[config.mk]
export PLATFORM = ihp-sg13g2
export DESIGN_NAME = cla_rr_arbiter_flat
export DESIGN_NICKNAME = d
export VERILOG_FILES = /design/src/rtl/cla_rr_arbiter_if.sv /design/src/rtl/cla_rr_arbiter.sv /design/src/flat_wrapper.sv
export SDC_FILE = /design/constraint.sdc
export NUM_CORES = 1
export LEC_CHECK = 0
export ABC_AREA = 0
export ABC_CLOCK_PERIOD_IN_PS = 2300
export BUFFER_PORTS_ARGS = -buffer_cell sg13g2_buf_2
export CAP_MARGIN = 40
export CORE_MARGIN = 24
export CORE_UTILIZATION = 47
export DETAILED_ROUTE_END_ITERATION = 7
export PLACE_DENSITY = 0.86
export SLEW_MARGIN = 20
export SYNTH_ARGS = -nofsm -noshare
export SYNTH_HDL_FRONTEND = slang
export SYNTH_SLANG_ARGS = --single-unit
export TNS_END_PERCENT = 50
[constraint.sdc]
create_clock -name clk -period 2.3 [get_ports clk]
set_clock_uncertainty 0.2 [all_clocks]
set_input_delay 0.23 -clock clk [delete_from_list [all_inputs] [get_ports clk]]
set_output_delay 0.23 -clock clk [all_outputs]
set_load 0.01 [all_outputs]
[src/rtl/cla_rr_arbiter_if.sv]
// Request/response bundle between four requesters and the shared-adder arbiter.
// The master side is the requester/consumer; the slave side is the arbiter.
interface cla_rr_arbiter_if #(
  parameter int NREQ = 4,
  parameter int W    = 16
);
  logic [NREQ-1:0]         req;
  logic [NREQ*W-1:0]       a_in;
  logic [NREQ*W-1:0]       b_in;
  logic [NREQ-1:0]         ack;
  logic                    out_valid;
  logic                    out_ready;
  logic [$clog2(NREQ)-1:0] out_id;
  logic [W:0]              out_sum;
  logic                    busy;

  modport master (
    output req, a_in, b_in, out_ready,
    input  ack, out_valid, out_id, out_sum, busy
  );

  modport slave (
    input  req, a_in, b_in, out_ready,
    output ack, out_valid, out_id, out_sum, busy
  );
endinterface

[src/rtl/cla_rr_arbiter.sv]
// Round-robin arbiter sharing one 16-bit carry-lookahead adder among four requesters.
// One operation at a time: IDLE grants and latches operands, EXEC adds, RESP holds the result.
module cla_rr_arbiter #(
  parameter int NREQ = 4,
  parameter int W    = 16
) (
  input  logic              clk,
  input  logic              rst_n,
  cla_rr_arbiter_if.slave   bus
);

  typedef enum logic [1:0] {IDLE, EXEC, RESP} state_t;

  state_t         state_q, state_d;
  logic [1:0]     ptr_q, ptr_d;
  logic [1:0]     gid_q, gid_d;
  logic [1:0]     out_id_q, out_id_d;
  logic [W-1:0]   opa_q, opa_d;
  logic [W-1:0]   opb_q, opb_d;
  logic [W:0]     sum_q, sum_d;
  logic [NREQ-1:0] ack_c;

  logic           found;
  logic [1:0]     win;
  logic [1:0]     idx;

  // Search starts at ptr and wraps; the first requesting index wins.
  always_comb begin : rr_pick
    found = 1'b0;
    win   = ptr_q;
    idx   = ptr_q;
    for (int i = 0; i < NREQ; i++) begin
      idx = ptr_q + 2'(i);
      if (!found && bus.req[idx]) begin
        found = 1'b1;
        win   = idx;
      end
    end
  end

  logic [W-1:0]   g, p, c;
  logic [3:0]     gg, pg;
  logic [4:0]     gc;
  logic [W:0]     cla_sum;

  // Two-level CLA: 4-bit group generate/propagate, lookahead across groups.
  always_comb begin : cla16
    g  = opa_q & opb_q;
    p  = opa_q ^ opb_q;
    gg = '0;
    pg = '0;
    for (int k = 0; k < 4; k++) begin
      gg[k] = g[4*k+3] | (p[4*k+3] & g[4*k+2]) | (p[4*k+3] & p[4*k+2] & g[4*k+1]) |
              (p[4*k+3] & p[4*k+2] & p[4*k+1] & g[4*k]);
      pg[k] = &p[4*k +: 4];
    end
    gc[0] = 1'b0;
    gc[1] = gg[0];
    gc[2] = gg[1] | (pg[1] & gg[0]);
    gc[3] = gg[2] | (pg[2] & gg[1]) | (pg[2] & pg[1] & gg[0]);
    gc[4] = gg[3] | (pg[3] & gg[2]) | (pg[3] & pg[2] & gg[1]) | (pg[3] & pg[2] & pg[1] & gg[0]);
    c = '0;
    for (int k = 0; k < 4; k++) begin
      c[4*k] = gc[k];
      for (int j = 0; j < 3; j++) begin
        c[4*k+j+1] = g[4*k+j] | (p[4*k+j] & c[4*k+j]);
      end
    end
    cla_sum = {gc[4], p ^ c};
  end

  always_comb begin : fsm_next
    state_d  = state_q;
    ptr_d    = ptr_q;
    gid_d    = gid_q;
    out_id_d = out_id_q;
    opa_d    = opa_q;
    opb_d    = opb_q;
    sum_d    = sum_q;
    ack_c    = '0;
    case (state_q)
      IDLE: begin
        if (found) begin
          // Gated by rst_n so ack drops the instant reset asserts.
          ack_c[win] = rst_n;
          state_d    = EXEC;
          ptr_d      = win + 2'd1;
          gid_d      = win;
          opa_d      = bus.a_in[win*W +: W];
          opb_d      = bus.b_in[win*W +: W];
        end
      end
      EXEC: begin
        sum_d    = cla_sum;
        out_id_d = gid_q;
        state_d  = RESP;
      end
      RESP: begin
        if (bus.out_ready) state_d = IDLE;
      end
      default: state_d = IDLE;
    endcase
  end

  always_ff @(posedge clk or negedge rst_n) begin
    if (!rst_n) begin
      state_q  <= IDLE;
      ptr_q    <= '0;
      gid_q    <= '0;
      out_id_q <= '0;
      opa_q    <= '0;
      opb_q    <= '0;
      sum_q    <= '0;
    end else begin
      state_q  <= state_d;
      ptr_q    <= ptr_d;
      gid_q    <= gid_d;
      out_id_q <= out_id_d;
      opa_q    <= opa_d;
      opb_q    <= opb_d;
      sum_q    <= sum_d;
    end
  end

  assign bus.ack       = ack_c;
  assign bus.out_valid = (state_q == RESP);
  assign bus.busy      = (state_q != IDLE);
  assign bus.out_sum   = sum_q;
  assign bus.out_id    = out_id_q;

endmodule
[src/flat_wrapper.sv]
// flat-port wrapper written by rule: the top's interface ports become plain ports
module cla_rr_arbiter_flat 
#(
  parameter int NREQ = 4,
  parameter int W    = 16
)
  (clk, rst_n, bus_req, bus_a_in, bus_b_in, bus_out_ready, bus_ack, bus_out_valid, bus_out_id, bus_out_sum, bus_busy);
  cla_rr_arbiter_if #(.NREQ(NREQ), .W(W)) bus_i ();
  input  logic clk;
  input  logic rst_n;
  input wire logic [$bits(bus_i.req)-1:0] bus_req;
  input wire logic [$bits(bus_i.a_in)-1:0] bus_a_in;
  input wire logic [$bits(bus_i.b_in)-1:0] bus_b_in;
  input wire logic [$bits(bus_i.out_ready)-1:0] bus_out_ready;
  output wire logic [$bits(bus_i.ack)-1:0] bus_ack;
  output wire logic [$bits(bus_i.out_valid)-1:0] bus_out_valid;
  output wire logic [$bits(bus_i.out_id)-1:0] bus_out_id;
  output wire logic [$bits(bus_i.out_sum)-1:0] bus_out_sum;
  output wire logic [$bits(bus_i.busy)-1:0] bus_busy;
  assign bus_i.req = bus_req;
  assign bus_i.a_in = bus_a_in;
  assign bus_i.b_in = bus_b_in;
  assign bus_i.out_ready = bus_out_ready;
  assign bus_ack = bus_i.ack;
  assign bus_out_valid = bus_i.out_valid;
  assign bus_out_id = bus_i.out_id;
  assign bus_out_sum = bus_i.out_sum;
  assign bus_busy = bus_i.busy;
  cla_rr_arbiter #(.NREQ(NREQ), .W(W)) u_core (.clk(clk), .rst_n(rst_n), .bus(bus_i));
endmodule
# After elaboration in Yosys (flattened, before gate mapping)
# Cells that the tools add are included.
# word_totals
in_bits,135
out_inout_bits,25
register_bits,57
wordCells,132
# classes
magnitude_cmp,6
n_eq_ne,4
n_bitwise,73
shifts,2
n_addsub,4
mux,22
n_reduce_logical,14
# op_table
operator,count
$shiftx A64 B7 Y16,2
$and A1 B1 Y1,40
$xor A16 B16 Y16,2
$or A1 B1 Y1,29
$and A16 B16 Y16,1
$lt A2 B3 Y1 const B,5
$reduce_and A4 Y1,3
$mux W2,5
$mux W1,9
$bmux W1 S2,4
$mux W4,2
$pmux W2 S3,1
$add A2 B1 Y2 const B,2
$add A2 B2 Y2 const B,2
$and A4 B4 Y4,1
$logic_and A1 B1 Y1,4
$reduce_and A2 Y1,2
$logic_not A1 Y1,3
$demux W1 S2,1
$eq A2 B1 Y1 const B,1
$eq A2 B2 Y1 const B,1
$ge A2 B1 Y1 const B,1
$logic_not A2 Y1,1
$ne A2 B1 Y1 const B,1
2 further kinds,2

# Longest topological paths before layout
# logic_depth
depth_word,19
ltp_mapped,10

# Worst setup path after synthesis
# No wires, ideal clock.
# synth_timing
path_kind,input to register
startpoint,in bus_req[2]
endpoint,reg u_core.opb_q[8]
t_arrival_ps,1351
required_ps,1978
path_buffers,2
cell_stages,8
path_slack_ps,626
setup_ps,122
cell_sequence,nor2b_1 -> o21ai_1 -> o21ai_1 -> nor2_1 -> buf_2 -> buf_2 -> mux4_1 -> mux2_1
# synth_between
elab_chain_len,13
# synth_rtl
item,line_no,source
from (decl),flat_wrapper.sv:11,input wire logic [$bits(bus_i.req)-1:0] bus_req;
$bmux W1 S2,cla_rr_arbiter.sv:34,if (!found && bus.req[idx]) begin
$mux W1 (not written as such),cla_rr_arbiter.sv:34,
$mux W1,cla_rr_arbiter.sv:34,
$logic_not A1 Y1,cla_rr_arbiter.sv:34,
$logic_and A1 B1 Y1,cla_rr_arbiter.sv:34,
$mux W1,cla_rr_arbiter.sv:34,
$logic_not A1 Y1,cla_rr_arbiter.sv:34,
$logic_and A1 B1 Y1,cla_rr_arbiter.sv:34,
$mux W1,cla_rr_arbiter.sv:34,
$logic_not A1 Y1,cla_rr_arbiter.sv:34,
$logic_and A1 B1 Y1,cla_rr_arbiter.sv:34,
$mux W2 / $mux W1 (equally long branches),cla_rr_arbiter.sv:34,
$shiftx A64 B7 Y16 / $reduce_and A2 Y1 (equally long branches),n/a,
to (signal assigned),cla_rr_arbiter.sv:120,opb_q <= opb_d;
to (decl),cla_rr_arbiter.sv:19,"logic [W-1:0] opb_q, opb_d;"
# Several ways; a longest one is shown, not always the timed one. The select of a mux whose other input is x is not followed.
# A chain may end at the register's enable or synchronous reset.

# Final worst setup path
# layout_timing
startpoint,reg u_core.ptr_q[1]
endpoint,out bus_ack[0]
# layout_between
elab_chain_len,19
# layout_rtl
item,line_no,source
from (decl),cla_rr_arbiter.sv:15,"logic [1:0] ptr_q, ptr_d;"
from (signal assigned),cla_rr_arbiter.sv:116,ptr_q <= ptr_d;
"parallel branches: the longest is 17 deep, another holds $lt A2 B3 Y1",n/a,
$mux W4 *,cla_rr_arbiter.sv:83,if (found) begin
$mux W4 *,cla_rr_arbiter.sv:81,case (state_q)
to (decl),flat_wrapper.sv:15,output wire logic [$bits(bus_i.ack)-1:0] bus_ack;
# Mark *: on every way between the ends. The select of a mux whose other input is x is not followed.

==> results by group <==
Outcome
  • Status: finished with violations
  • Failing checks: max-fanout violations

Drt
  • Drt drc: 0
  • Iteration-0 DRC Markers: between 200 and 300
  • Avg WL per Cell: slightly above 30 µm
  • Final Routed Wirelength: approximately 18000 µm
  • Routed Antenna Nets: 0
  • Vias: ~3.5k
  • Drt via density: approximately 6.2
  • First-pass DRT Iterations: 4

Worst setup path
  • Crit path kind: register to output pin
  • Reg2Reg Launch Point: u_core.opb_q[0]
  • Arr. time, crit path: between 1.5 and 2 ns
  • WP data required: around 1.9 ns
  • Critical-path maximum fanout: 8
  • CP Launch Point: u_core.ptr_q[1]
  • Worst Setup Start Kind: register
  • Crit path capture type: output pin

Placed design
  • PortBufs: approximately 160
  • RePlAce Congestion: just over 0.6
  • DP HPWL: approximately 15000 µm
  • Post-DP Area: about 8400 µm²
  • Dpl cells: 541
  • DP Worst Slack: slightly above 0.4 ns

Yosys
  • Mapped Area: 6970 µm²
  • Main synth FF type: dfrbpq_1
  • Cells after Synth: approximately 380
  • Most frequent cell after synthesis: dfrbpq_1
  • Avg Inst Size Synth: about 19 µm²
  • Post-synthesis sequential area ratio: roughly 40%
  • Synth top cells by count: dfrbpq_1 (57), o21ai_1 (42), nand2_1 (39), mux4_1 (32), mux2_1 (26)
  • Cell taking the most area after synthesis: dfrbpq_1
  • Synth Warn #: 1
  • Post-Syn Nets: 512
  • Area contributors post-synth: dfrbpq_1 (40%), mux4_1 (17%), mux2_1 (6.8%)
  • Synth Register Bits: between 50 and 60
  • Post-synth top area share: ~40%
  • Netlist cell types: 30

Timing
  • RSZ-0062 raised after global routing: no
  • Max-slew violations: 0
  • Final WS setup: 0.287 ns
  • Total negative slack: 0 ns
  • Fin crit period: between 2 and 2.5 ns
  • Final worst hold slack: slightly below 0.05 ns
  • Worst slew pin tran: about 0.37 ns
  • Setup-failing EPs final: 0
  • Max-fanout violation count: 1
  • Tcrit/Tclk final: between 80% and 90%
  • Final Hold Viols: 0
  • Relative slew slack: between 80% and 90%
  • Peak Freq: a little under 500 MHz

Cells and area
  • Non-filler instance count after layout: around 570
  • Layout cell share with drive strength beyond 1: between 30 and 40%
  • P&R area growth vs syn: 27.7%
  • N_diodes: 0
  • Layout Utilization: 62.6%
  • Fin nets: 697
  • Design Area, Final: roughly 8900 µm²

Die
  • Well tap count: 0
  • Row count: 31
  • Die Height: ~170 µm
  • Core area: between 10000 and 15000 µm²
  • Die ar.: ~29000 µm²
  • Starting Density: around half
  • Die X: approximately 170 µm
  • # IOs: 160

Hold path
  • Min-delay worst type: primary input to register
  • HP Start: bus_a_in[21]

Pwr
  • PwrDens: around 670 nW/µm²
  • Worst VDD drop: around 7.9 mV
  • Comb power frac: between 40% and 50%
  • NetSw: 1.91 mW
  • Clock power share: approximately 14%
  • Overall power: around 6.0 mW
  • Pleak: ~400 nW
  • P_int: ~4 mW
  • Switching share of total power: between 30% and 40%
  • Seq pwr share: between 40 and 50%

Clocking
  • TritonCTS clock tree: built
  • Post CTS Setup Buffer Count: 0
  • Root Buffer Master: buf_4
  • CTS Buffer Depth: 2
  • H-Tree Depth: 4
  • Num CTS Buffers: 17
  • Worst-Skew Late Latency: ~0.33 ns
  • CTS clk-pin slew, worst paths: around 0.030 ns
  • Sink Count: 57

GRT
  • Largest net degree at the start of global routing: 17
  • GRT Overall Usage: around 8.2%
  • First-pass GRT wire length: approximately 26000 µm
  • Number of antenna violations at the first check in global routing: 0
  • Vias in the first global route: between 3k and 4k
  • Global route overflow: 0

Run
  • MaxCap Viol Count: 0
[placed cells by master, fill, tap and decap left out, drive strengths merged]
master         n
and3           4
buf          214
dlygate4sd3    2
o21ai         42
nor4          15
a21oi         11
nand4          3
or2            5
mux4          32
and2           8
nand2         40
nand3          8
nor2          16
mux2          26
dfrbpq        57
nor2b          5
xor2           9
a22oi          3
a21o           4
a221oi         6
xnor2         19
inv           22
nor3          11
nand2b         2
or4            3
[state kept, by name, summed over array words and instances, names as in the netlist]
| name | count |
|---|---|
| u_core.bus.out_sum | 17 |
| u_core.opa_q | 16 |
| u_core.opb_q | 16 |
| u_core.bus.out_id | 2 |
| u_core.gid_q | 2 |
| u_core.ptr_q | 2 |
| u_core.state_q | 2 |
[power by group through the flow]
stage	Combinational [mW]	Clock, mW	Sequential [mW]
after detailed placement	2.73	0	2.42
after floorplan	2.24	0	2.26
after global routing	3.04	0.875	2.47
final	2.75	0.816	2.41
after global placement	2.63	0	2.39
after CTS	2.76	0.828	2.41
[cells by family (layout without fill, tap and decap cells)]
logic type	after synthesis	after routing	share of synthesized area [%]
AOI/OAI and AO/OA	66	66	9.42
DFF	57	57	40.0
and+or+nand+nor	120	120	15.5
xor gates and xnor gates	28	28	5.83
muxes	58	58	24.2
buffers and inverters	48	238	4.99
[worst paths after layout]
path,cells after the start,end,slack [ns]
max reg2reg,8,u_core.bus.out_sum[15],0.41
min,3,u_core.opa_q[5],0.05
max in group asynchronous,4,u_core.opa_q[2],1.05
min reg2reg,2,u_core.bus.out_sum[14],0.08
min in group asynchronous,2,u_core.bus.out_sum[15],0.32
max,7,bus_ack[0],0.29
[metal layers]
layer	GRT usage (%)	routed length (µm)
Metal5	0	0
Metal4	0.282	517
Metal3	13.0	7830
Metal2	20.4	9210
[final cells by class]
class,instances,area (µm²)
Fill cell,714,5330
Clock inverter,7,38.1
Multi-Input combinational cell,272,3830
Clock buffer,17,392
Timing Repair Buffer,199,1770
Sequential cell,57,2790
Inverter,15,81.6
[timing repair]
item                                    in CTS  in global routing
endpoints found under the setup margin       0                  0
hold endpoints to repair                     4                  0
hold buffers                                 2                  0
gates resized for setup                      0                  0
[worst max-delay path, stage by stage (launching register included)]
cell and delay, ns:
dfrbpq_1 0.24, nor3_1 0.07, or2_1 0.10, and2_1 0.07, o21ai_1 0.30, buf_1 0.28, nor3_1 0.08, buf_2 0.11
(Power assumes the default switching activity.)
